`config.mk`:
```
export PLATFORM = asap7
export DESIGN_NAME = ccd_line_sequencer
export DESIGN_NICKNAME = d
export VERILOG_FILES = /design/src/rtl/ccd_line_sequencer.sv
export SDC_FILE = /design/constraint.sdc
export NUM_CORES = 1
export LEC_CHECK = 0
export BUFFER_PORTS_ARGS = -buffer_cell BUFx3_ASAP7_75t_R
export CAP_MARGIN = 20
export CORE_MARGIN = 1
export CORE_UTILIZATION = 50
export CORNER = BC
export DETAILED_ROUTE_END_ITERATION = 10
export HOLD_SLACK_MARGIN = 3.0
export PLACE_DENSITY = 0.82
export SYNTH_ARGS = -nofsm -noshare
export SYNTH_HDL_FRONTEND = slang
export SYNTH_SLANG_ARGS = --single-unit
```
`constraint.sdc`:
```
# times in ps, capacitances in fF
create_clock -name i_clock -period 760 [get_ports i_clock]
set_clock_uncertainty 5 [all_clocks]
set_input_delay 38 -clock i_clock [delete_from_list [all_inputs] [get_ports i_clock]]
set_output_delay 38 -clock i_clock [all_outputs]
set_load 10 [all_outputs]
```
`src/rtl/ccd_line_sequencer.sv`:
```
// ============================================================================
// ccd_line_sequencer - CCD frame/line sequencer: vertical transfer, horizontal
// clocks, reset gate and ADC enable. Optional macro: CCD_SEQ_CONTINUOUS_EN. Rev 1.0
// ============================================================================
`default_nettype none

module ccd_line_sequencer #(
  parameter int CICLOS_FORMAS_DE_ONDA = 8,
  parameter int PIXELS_PREAMBULO      = 5,
  parameter int PIXELS_POR_LINEA      = 2048,
  parameter int CICLOS_VXFER          = 16
) (
  input  logic        i_clock,
  input  logic        i_reset_n,
  input  logic        i_start,
  input  logic        i_stop,
  input  logic [15:0] i_num_lines,
`ifdef CCD_SEQ_CONTINUOUS_EN
  input  logic        i_continuous,
`endif
  output logic        o_enable,
  output logic [31:0] o_contador,
  output logic        o_phi_l1,
  output logic        o_phi_l2,
  output logic        o_phi_rg,
  output logic        o_phi_v,
  output logic        o_busy,
  output logic [15:0] o_line_idx,
  output logic        o_line_start,
  output logic        o_line_done,
  output logic        o_frame_done
);

  localparam int LEN = (PIXELS_PREAMBULO + PIXELS_POR_LINEA) * CICLOS_FORMAS_DE_ONDA;
  localparam int PW  = $clog2(CICLOS_FORMAS_DE_ONDA);
  localparam int VW  = (CICLOS_VXFER > 1) ? $clog2(CICLOS_VXFER) : 1;
  localparam logic [31:0]   LAST_CNT = 32'(LEN - 1);
  localparam logic [PW-1:0] HALF     = PW'(CICLOS_FORMAS_DE_ONDA / 2);
  localparam logic [VW-1:0] VX_LAST  = VW'(CICLOS_VXFER - 1);

  typedef enum logic [1:0] {
    IDLE  = 2'd0,
    VXFER = 2'd1,
    LINE  = 2'd2
  } state_t;

  state_t        state;
  logic [VW-1:0] vx_cnt;
  logic [15:0]   last_idx;

  logic [31:0]   cnt_next;
  logic [PW-1:0] phase_next;
  logic          l1_next;
  logic          at_end;
  logic          pre_end;
  logic          last_line;
  logic          continuous;
  logic [15:0]   latch_last;

  assign cnt_next   = o_contador + 32'd1;
  assign phase_next = cnt_next[PW-1:0];
  assign l1_next    = (phase_next < HALF);
  assign at_end     = (o_contador == LAST_CNT);
  assign pre_end    = (cnt_next == LAST_CNT);
  assign last_line  = (o_line_idx == last_idx);
  // A requested line count of zero still produces a single line.
  assign latch_last = (i_num_lines == 16'd0) ? 16'd0 : (i_num_lines - 16'd1);

`ifdef CCD_SEQ_CONTINUOUS_EN
  assign continuous = i_continuous;
`else
  assign continuous = 1'b0;
`endif

  always_ff @(posedge i_clock or negedge i_reset_n) begin
    if (!i_reset_n) begin
      state        <= IDLE;
      vx_cnt       <= '0;
      last_idx     <= '0;
      o_enable     <= 1'b0;
      o_contador   <= '0;
      o_phi_l1     <= 1'b0;
      o_phi_l2     <= 1'b1;
      o_phi_rg     <= 1'b0;
      o_phi_v      <= 1'b0;
      o_busy       <= 1'b0;
      o_line_idx   <= '0;
      o_line_start <= 1'b0;
      o_line_done  <= 1'b0;
      o_frame_done <= 1'b0;
    end else begin
      o_line_start <= 1'b0;
      o_line_done  <= 1'b0;
      o_frame_done <= 1'b0;
      if (i_stop) begin
        state      <= IDLE;
        vx_cnt     <= '0;
        o_enable   <= 1'b0;
        o_contador <= '0;
        o_phi_l1   <= 1'b0;
        o_phi_l2   <= 1'b1;
        o_phi_rg   <= 1'b0;
        o_phi_v    <= 1'b0;
        o_busy     <= 1'b0;
        o_line_idx <= '0;
      end else begin
        case (state)
          IDLE: begin
            if (i_start) begin
              state      <= VXFER;
              vx_cnt     <= '0;
              last_idx   <= latch_last;
              o_line_idx <= '0;
              o_contador <= '0;
              o_phi_v    <= 1'b1;
              o_busy     <= 1'b1;
            end
          end
          VXFER: begin
            if (vx_cnt == VX_LAST) begin
              // First LINE cycle is phase 0: phi_l1 high, reset gate pulsed.
              state        <= LINE;
              o_phi_v      <= 1'b0;
              o_enable     <= 1'b1;
              o_contador   <= '0;
              o_line_start <= 1'b1;
              o_phi_l1     <= 1'b1;
              o_phi_l2     <= 1'b0;
              o_phi_rg     <= 1'b1;
            end else begin
              vx_cnt <= vx_cnt + 1'b1;
            end
          end
          LINE: begin
            if (at_end) begin
              o_enable   <= 1'b0;
              o_contador <= '0;
              o_phi_l1   <= 1'b0;
              o_phi_l2   <= 1'b1;
              o_phi_rg   <= 1'b0;
              if (last_line && !continuous) begin
                state      <= IDLE;
                o_busy     <= 1'b0;
                o_line_idx <= '0;
              end else begin
                state   <= VXFER;
                vx_cnt  <= '0;
                o_phi_v <= 1'b1;
                if (last_line) begin
                  o_line_idx <= '0;
                  last_idx   <= latch_last;
                end else begin
                  o_line_idx <= o_line_idx + 16'd1;
                end
              end
            end else begin
              // Outputs are registered, so the pulses for LEN-1 are set one edge early.
              o_contador <= cnt_next;
              o_phi_l1   <= l1_next;
              o_phi_l2   <= ~l1_next;
              o_phi_rg   <= (phase_next == '0);
              if (pre_end) begin
                o_line_done  <= 1'b1;
                o_frame_done <= last_line;
              end
            end
          end
          default: begin
            state <= IDLE;
          end
        endcase
      end
    end
  end

endmodule

`default_nettype wire

```
==> flow_metrics.tcl, run 1 <==
set metrics [dict create \
    arrival_ps 381 \
    grt_pass1_vias 5288 \
    avgSynthCellArea_um2 0.139 \
    slew_headroom_pct 46.7 \
    fillers 741 \
    p_clk_share_pct 34.9 \
    syn_to_final_growth_pct 16.3 \
    drtAntennaViolNets 0 \
    start_util_pct 51.3 \
    r2r_slack_ps 408 \
    synth.top_cell.area_share_pct 38.7 \
    final_nets 712 \
    synthTopCellsByCount "79 x DFFASRHQNx1, 72 x INVx1, 37 x BUFx2" \
    peakVddDrop_mv 1.08 \
    drtIter0Drc 118 \
    htreeDepth 3 \
    clockBufferDepth 2 \
    ys_types 36 \
    cts.reportedPaths.clkPinSlew_ps 19 \
    power_switching_mw 0.105 \
    grt_overflow_total 0 \
    p_comb_share_pct 25.5 \
    worstSetupEndpoint "o_line_done$_DFF_PN0_" \
    critPathMaxFanout 20 \
    synth.area.top_cells "DFFASRHQNx1 39%, XOR2x2 5.4%, OAI22x1 5.3%, OAI21x1 4.8%, INVx1 4.1%" \
    seqPwrFrac_pct 39.6 \
    dieArea_um2 209 \
    ys_warn_count 1 \
    route.detailed.drc 0 \
    async_reset_ff_share_pct 100 \
    clkLatencyLatePin_ps 48 \
    grt_max_degree 41 \
    ys.flop_type "DFFASRHQNx1" \
    dr_total_vias 5977 \
    startpoint "o_contador[2]$_DFFE_PN0P_" \
    globalRouteTotalUtil_pct 9.34 \
    netlist_area_um2 77.5 \
    drive_gt1_share_pct 30.7 \
    status "finished clean" \
    cap_violations 0 \
    p_per_area_nw_per_um2 3420 \
    hold_violations 0 \
    switching_share_pct 34.1 \
    die_y_um 14.4 \
    r2r_end "o_line_done$_DFF_PN0_" \
    synth.most_common_cell "DFFASRHQNx1" \
    worst_pin_slew_ps 170 \
    postCtsHoldBufs 4 \
    hpwl_mm 1.22 \
    leakage_nw 47.6 \
    crit_required_ps 789 \
    finalPower_mw 0.308 \
    antennaDiodeCount 0 \
    rsz0062_at_grt "no" \
    wl_m2_um 540 \
    startpoint_type "register" \
    routed_wirelength_mm 1.59 \
    grt_pass1_wl_mm 2.59 \
    finalCriticalPeriod_ps 352 \
    p_int_mw 0.203 \
    drv_slew 0 \
    wl_m4_um 173 \
    rows 45 \
    cts_setup_buffers 0 \
    cts-root-buf "BUFx4" \
    die_x_um 14.4 \
    syn_inst 556 \
    vias_per_cell 7.59 \
    finalInstanceArea_um2 90.1 \
    tns_ps 0 \
    synth_top_area_cell "DFFASRHQNx1" \
    ctsResizeCount 0 \
    min_period_over_period_pct 46.3 \
    crit_path_end_kind "register" \
    cts-buffers-inserted 9 \
    wl_m3_um 823 \
    fmax_mhz 2840 \
    setup_ws_ps 408 \
    r2r_cells 6 \
    gp_congestion 0.546 \
    utilization_pct 59.7 \
    cts_sinks 79 \
    numPortBuffers 76 \
    worstReg2RegStart "o_contador[2]$_DFFE_PN0P_" \
    criticalPathCategory "register to register" \
    core-area_um2 151 \
    highest_layer "M6" \
    pre_cts_ws_ps 415 \
    synth_seq_area_share_pct 38.7 \
    io_pins 77 \
    finalSetupViolations 0 \
    detail_route.wl_per_cell_um 2.02 \
    dpl-instance-area_um2 87.7 \
    firstDrtPassIters 4 \
    hold_path.class "input pin to register" \
    cts_tree "built" \
    synth-seq-cells 79 \
]
-- layer usage --
metal  GRT usage (%)  up-vias
M7                 0        -
M6                 0        0
M5              2.71        2
M4              2.28       62
M3              19.3      429
M2              21.2     3305
M1                 -     2179
-- power by group through the flow --
stage | registers (mW) | logic, mW | clock network (mW)
floorplan | 0.122 | 0.0638 | 0
global placement | 0.125 | 0.0752 | 0
detailed placement | 0.125 | 0.0771 | 0
CTS | 0.122 | 0.0777 | 0.108
global route | 0.123 | 0.0818 | 0.113
finish | 0.122 | 0.0786 | 0.107
-- layout make-up --
cell class | instances | area [µm²] | share of cell area (%)
timing repair buffer | 89 | 8.21 | 9.11
tap | 90 | 2.62 | 2.91
sequential | 79 | 29.9 | 33.2
multi-input combinational | 362 | 40.9 | 45.4
clock buffer | 14 | 1.65 | 1.83
tie | 79 | 3.46 | 3.83
inverter | 72 | 3.15 | 3.50
clock inverter | 2 | 0.146 | 0.162
-- registers in the layout, indices dropped and copies added (netlist names), 2 cells and up --
signal,count
o_contador,32
last_idx,16
o_line_idx,16
vx_cnt,4
state,2
-- worst max-delay path, cell delays in order, from the launching register on --
cell and delay (ps):
DFFASRHQNx1 62, OR5x1 61, OR3x1 76, OR3x1 50, XNOR2x2 25, AND5x1 30
AND4x1 22
-- cell families (layout without fill, tap and decap cells) --
logic type / after synthesis / count (layout) / share of synthesized area (%)
AND/OR/NAND/NOR: 173 / 173 / 21.8
AO/OA/AOI/OAI: 157 / 157 / 24.4
buffers and inverters: 114 / 177 / 8.45
other: 1 / 79 / 0.0565
flip-flops: 79 / 79 / 38.7
XOR/XNOR: 32 / 32 / 6.63
-- through the flow --
step	cells	hold WS, ps
after floorplan	634	7.21
after global placement	758	35.2
after detailed placement	762	36.1
after CTS	782	3.41
after global routing	787	3.02
final	787	5.50
-- cells in the final DEF, fill, tap and decap left out, types with 5 or more instances in the layout --
cell / instances
OR4x1: 21
BUFx3: 76
BUFx4: 9
NAND2x1: 20
OAI21x1: 32
NOR2x1: 8
TIEHIx1: 79
NOR3x1: 5
AOI21x1: 9
AND5x1: 10
XOR2x2: 26
OR5x1: 16
OR3x1: 31
OA21x2: 22
OAI22x1: 28
AO32x1: 7
BUFx2: 11
AOI22x1: 5
DFFASRHQNx1: 79
XNOR2x2: 6
INVx1: 72
OR2x2: 22
OA211x2: 14
AND3x1: 11
AND2x2: 14
AO21x1: 28
AND4x1: 13
-- worst min path at each step --
stage                                     to                     start  depth (start not counted)
floorplan               o_phi_l2$_DFFE_PN1P_                 i_reset_n                          0
global placement       vx_cnt[3]$_DFFE_PN0P_     vx_cnt[3]$_DFFE_PN0P_                          1
detailed placement  last_idx[11]$_DFFE_PN0P_  last_idx[11]$_DFFE_PN0P_                          1
CTS                  last_idx[4]$_DFFE_PN0P_            i_num_lines[4]                          3
global route        last_idx[13]$_DFFE_PN0P_           i_num_lines[13]                          3
finish              last_idx[13]$_DFFE_PN0P_           i_num_lines[13]                          3
Note: power is estimated with default switching activity, not from simulation.
==> run 2: changes to the inputs <==
- ABC_AREA: default -> 1
- clock period: 760 -> 328 ps (I/O delays scaled with it)
==> flow_metrics.tcl, run 2 <==
set metrics [dict create \
    status "finished clean" \
    finalSetupViolations 0 \
    dp.cells 891 \
    startpoint "state[0]$_DFFE_PN0P_" \
    clkLatencyLatePin_ps 49 \
    utilization_pct 61.1 \
    rsz0062_at_grt "no" \
    criticalPathCategory "register to register" \
    syn_to_final_growth_pct 20.3 \
    clockBufferDepth 2 \
    hold_path.class "input pin to asynchronous set/reset pin" \
    fillers 900 \
    numPortBuffers 76 \
    grt_pass1_wl_mm 2.85 \
    finalInstanceArea_um2 104 \
    synth_top_area_cell "DFFASRHQNx1" \
    ys_warn_count 1 \
    tns_ps 0 \
    drv_slew 0 \
    arrival_ps 319 \
    die_x_um 15.1 \
    synth_seq_area_share_pct 34.8 \
    final_cell_mix "109 x NAND2x1, 96 x INVx1, 83 x BUFx3" \
    leakage_nw 55.5 \
    ys_types 36 \
    synthTopCellsByCount "109 x NAND2x1, 96 x INVx1, 81 x NOR2x1" \
    gp_congestion 0.569 \
    die_y_um 15.1 \
    largest_reg_flops 32 \
    route.detailed.drc 0 \
    regMostFlops "o_contador" \
    layout_commonest_cell "NAND2x1" \
    detail_route.wl_per_cell_um 1.84 \
    crit_required_ps 368 \
    worstSetupEndpoint "o_contador[28]$_DFFE_PN0P_" \
    cts_sinks 79 \
    min_period_over_period_pct 85.0 \
    antennaDiodeCount 0 \
    r2r_end "o_contador[28]$_DFFE_PN0P_" \
    synth.area.top_cells "DFFASRHQNx1 35%, NAND2x1 11%, NOR2x1 8.2%, OAI21x1 6.0%, XOR2x2 5.2%" \
    drtAntennaViolNets 0 \
    slew_headroom_pct 51.4 \
    final_nets 886 \
    worst_pin_slew_ps 155 \
    drive_gt1_share_pct 30.7 \
    r2r_cells 8 \
    cts.reportedPaths.clkPinSlew_ps 19 \
    crit_path_end_kind "register" \
    dr_total_vias 6325 \
    cts-buffers-inserted 9 \
    routed_wirelength_mm 1.78 \
    stdcell_count 966 \
    fmax_mhz 3590 \
    synth.most_common_cell "NAND2x1" \
    worstReg2RegStart "state[0]$_DFFE_PN0P_" \
    grt_overflow_total 0 \
    ys.flop_type "DFFASRHQNx1" \
    cts-root-buf "BUFx4" \
    dieArea_um2 229 \
    core-area_um2 169 \
    grt_max_degree 45 \
    syn_inst 657 \
    finalCriticalPeriod_ps 279 \
    avgSynthCellArea_um2 0.131 \
    r2r_slack_ps 49 \
    cap_violations 0 \
    globalRouteTotalUtil_pct 9.69 \
    startpoint_type "register" \
    drtIter0Drc 116 \
    ctsResizeCount 0 \
    p_per_area_nw_per_um2 7440 \
    dpl-instance-area_um2 97.4 \
    synth.top_cell.area_share_pct 34.8 \
    hpwl_mm 1.29 \
    vias_per_cell 6.55 \
    reg_top3 "o_contador: 32 flops, last_idx: 16 flops, o_line_idx: 16 flops" \
    async_reset_ff_share_pct 100 \
    htreeDepth 3 \
    netlist_area_um2 86.1 \
    synth-seq-cells 79 \
    rows 48 \
    start_util_pct 50.8 \
    peakVddDrop_mv 3.47 \
    grt_pass1_vias 5875 \
    critPathMaxFanout 22 \
    cts_tree "built" \
    firstDrtPassIters 4 \
    hold_violations 0 \
    io_pins 77 \
]
## run 2: cell types whose count changed after synthesis, sizes merged, moves of 11 or more
cell   change
NAND2    +102
NOR2      +82
OR3       -31
INV       +30
BUF       -18
AO32      +15
OA21      -15
OR2       -15
OR4       -15
OA211     -14
AO21      -13
OR5       -13
OAI21     +12
AND2      +11
## run 2: cell families after synthesis
group	synth area share [%]
buffers and inverters	7.91
AOI/OAI and AO/OA	16.7
and+or+nand+nor	33.0
DFF	34.8
xor gates and xnor gates	7.47
other	0.0508
## run 2: worst max-delay path, cell delays in order, from the launching register on
cell         delay (ps)
DFFASRHQNx1          58
INVx1                20
AO21x1               19
AND2x2               15
INVx1                12
NOR2x1               14
NOR2x1               31
INVx1                55
AO32x1               41
## run 2: cell type report
| type | count | area (µm²) | share of cell area [%] |
|---|---|---|---|
| Multi-Input combinational cell | 451 | 49.3 | 47.6 |
| Sequential cell | 79 | 29.9 | 28.9 |
| Timing Repair Buffer | 144 | 11.8 | 11.4 |
| Inverter | 102 | 4.55 | 4.39 |
| Tie cell | 79 | 3.46 | 3.34 |
| Tap cell | 96 | 2.80 | 2.70 |
| Clock buffer | 13 | 1.57 | 1.52 |
| Clock inverter | 2 | 0.160 | 0.155 |
## run 2: where the power goes
group	total, mW	switching [mW]	internal, mW
Clock	0.248	0.128	0.121
Combinational	0.229	0.119	0.110
Sequential	0.293	0.0267	0.266
## run 2: metrics by stage
stage	power, mW	hold slack (ps)	setup WS (ps)
finish	0.770	2.32	49.3
global route	0.793	4.07	40.8
CTS	0.768	3.38	54.8
detailed placement	0.495	30.8	58.8
global placement	0.493	30.3	61.9
floorplan	0.461	-14.4	76.9
## run 2: worst min path at each step
stage,from,to,slack [ps]
2_1_floorplan,i_reset_n,o_phi_l2$_DFFE_PN1P_,-14
3_3_place_gp,i_reset_n,o_contador[18]$_DFFE_PN0P_,30
3_5_place_dp,i_reset_n,o_contador[18]$_DFFE_PN0P_,31
4_1_cts,i_reset_n,o_phi_l2$_DFFE_PN1P_,3
5_1_grt,i_reset_n,o_phi_l2$_DFFE_PN1P_,4
6_report,i_reset_n,o_phi_l2$_DFFE_PN1P_,2
## run 2: timing repair
item,in CTS,in global routing
endpoints found under the setup margin,0,0
hold buffers,59,1
setup buffers,0,0
endpoints found under the hold margin,65,1
## run 2: layer usage
metal / up-vias / global-route usage (%) / wire [µm]
M5: 0 / 2.22 / 39
M6: 0 / 0 / 0
M7: - / 0 / 0
M3: 369 / 19.9 / 900
M2: 3462 / 22.4 / 643
M1: 2439 / - / -
M4: 55 / 2.49 / 197
==> run 3: changes to the inputs <==
- PLACE_DENSITY: 0.82 -> 0.84
- clock period: 328 -> 240 ps (I/O delays scaled with it)
==> flow_metrics.tcl, run 3 (synthesized netlist as in run 2, its figures left out) <==
set metrics [dict create \
    hpwl_mm 1.35 \
    die_y_um 15.1 \
    max_stage_delay_ps 60 \
    routed_wirelength_mm 1.85 \
    path_depth 11 \
    slew_headroom_pct 55.5 \
    hold_violations 0 \
    drtIter0Drc 121 \
    critPathMostFrequentCell "NAND2x2" \
    cts-buffers-inserted 9 \
    grt_pass1_wl_mm 2.94 \
    htreeDepth 3 \
    detail_route.wl_per_cell_um 1.82 \
    hold_path.class "input pin to register" \
    criticalPathCategory "register to register" \
    dieArea_um2 229 \
    finalCriticalPeriod_ps 237 \
    utilization_pct 64.0 \
    cts-root-buf "BUFx4" \
    cts.reportedPaths.clkPinSlew_ps 20 \
    firstDrtPassIters 4 \
    cts_sinks 79 \
    route.detailed.drc 0 \
    p_per_area_nw_per_um2 9770 \
    startpoint_type "register" \
    clockBufferDepth 2 \
    core-area_um2 169 \
    grt_overflow_total 0 \
    crit_path_end_kind "register" \
    min_period_over_period_pct 98.9 \
    crit_chain "NOR2x1, NAND2x2, NOR2x2, NAND2x2, INVx1, NAND2x1, AOI22x1, NAND2x1, NOR2x1, NAND2x2, NOR3x1" \
    dr_total_vias 6619 \
    pre_cts_ws_ps -0.838 \
    drtAntennaViolNets 0 \
    status "finished clean" \
    numPortBuffers 76 \
    regMostFlops "o_contador" \
    final_cell_mix "125 x BUFx3, 107 x NAND2x1, 94 x INVx1" \
    drv_slew 0 \
    whs_ps 5.74 \
    fillers 835 \
    cts_tree "built" \
    critPathMaxFanout 6 \
    slowest_stage "DFFASRHQNx1" \
    grt_max_degree 41 \
    whs_path_depth 4 \
    worst_pin_slew_ps 142 \
    layout_commonest_cell "BUFx3" \
    globalRouteTotalUtil_pct 9.95 \
    die_x_um 15.1 \
    clkLatencyLatePin_ps 49 \
    cap_violations 0 \
    start_util_pct 50.8 \
    arrival_ps 277 \
    antennaDiodeCount 0 \
    largest_reg_flops 32 \
    rsz0062_at_grt "yes" \
    peakVddDrop_mv 4.46 \
    final_nets 938 \
    critical_path_buf_inv_count 1 \
    drive_gt1_share_pct 35.0 \
    vias_per_cell 6.51 \
    reg_top3 "o_contador: 32 flops, last_idx: 16 flops, o_line_idx: 16 flops" \
    critical-path-top-delay-family "simple AND/OR/NAND/NOR gates" \
    setup_ws_ps 2.53 \
    crit_required_ps 279 \
    fmax_mhz 4210 \
    leakage_nw 63.1 \
    io_pins 77 \
    finalSetupViolations 0 \
    gp_congestion 0.604 \
    r2r_cells 11 \
    rows 48 \
    syn_to_final_growth_pct 25.9 \
    grt_pass1_vias 6176 \
]
==> run 3: cell types whose count changed in the layout (fill, tap and decap cells not counted), sizes merged <==
cell | previous run | this run
BUF | 157 | 208
==> run 3: timing repair <==
action                                  4_1_cts  5_1_grt
setup buffers                                 2       21
gates resized for setup                       0        3
endpoints found under the setup margin        2       19
pin swaps                                     0       10
hold buffers                                 65        0
hold endpoints to repair                     64        0
gates cloned                                  0        0
==> run 3: cell type report <==
type	count	area, µm²	share of cell area (%)
clock buffers	12	1.46	1.35
inverters	102	4.59	4.24
well taps	96	2.80	2.58
repair buffers	196	16.5	15.2
flip-flops and latches	79	29.9	27.6
clock inverters	2	0.175	0.162
tie cells	79	3.46	3.19
multi-input cells	451	49.4	45.6
==> run 3: where the power goes <==
part / internal (mW) / total (mW) / switching, mW
Sequential: 0.363 / 0.397 / 0.0340
Combinational: 0.162 / 0.330 / 0.168
Clock: 0.156 / 0.331 / 0.175
==> run 3: worst paths after layout <==
path / start / end / slack [ps]
max: o_contador[3]$_DFFE_PN0P_ / o_line_done$_DFF_PN0_ / 3
min: i_num_lines[15] / last_idx[11]$_DFFE_PN0P_ / 6
min reg2reg: o_phi_l2$_DFFE_PN1P_ / o_phi_l2$_DFFE_PN1P_ / 34
max in group asynchronous: i_reset_n / vx_cnt[0]$_DFFE_PN0P_ / 155
min in group asynchronous: i_reset_n / o_phi_l2$_DFFE_PN1P_ / 12
max reg2reg: o_contador[3]$_DFFE_PN0P_ / o_line_done$_DFF_PN0_ / 3
==> run 3: through the flow <==
stage	cell area (µm²)	setup TNS (ps)	std cells	total power, mW
after global placement	99.7	0	915	0.682
after detailed placement	99.7	-1.24	915	0.684
final	108	0	1017	1.06
after CTS	106	0	996	1.05
after floorplan	89.5	0	735	0.630
after global routing	108	-5.23	1017	1.09
==> run 3: layer usage <==
| layer | global-route usage, % | wire length, µm | up-vias |
|---|---|---|---|
| M1 | - | - | 2543 |
| M2 | 22.6 | 638 | 3531 |
| M6 | 0 | 0 | 0 |
| M4 | 2.82 | 226 | 57 |
| M5 | 2.65 | 47 | 0 |
| M3 | 20.4 | 941 | 488 |
| M7 | 0 | 0 | - |
==> run 3: worst min-delay path, stage by stage <==
cell	delay (ps)
BUFx2	11
BUFx3	13
NOR2x2	24
OAI22x1	10
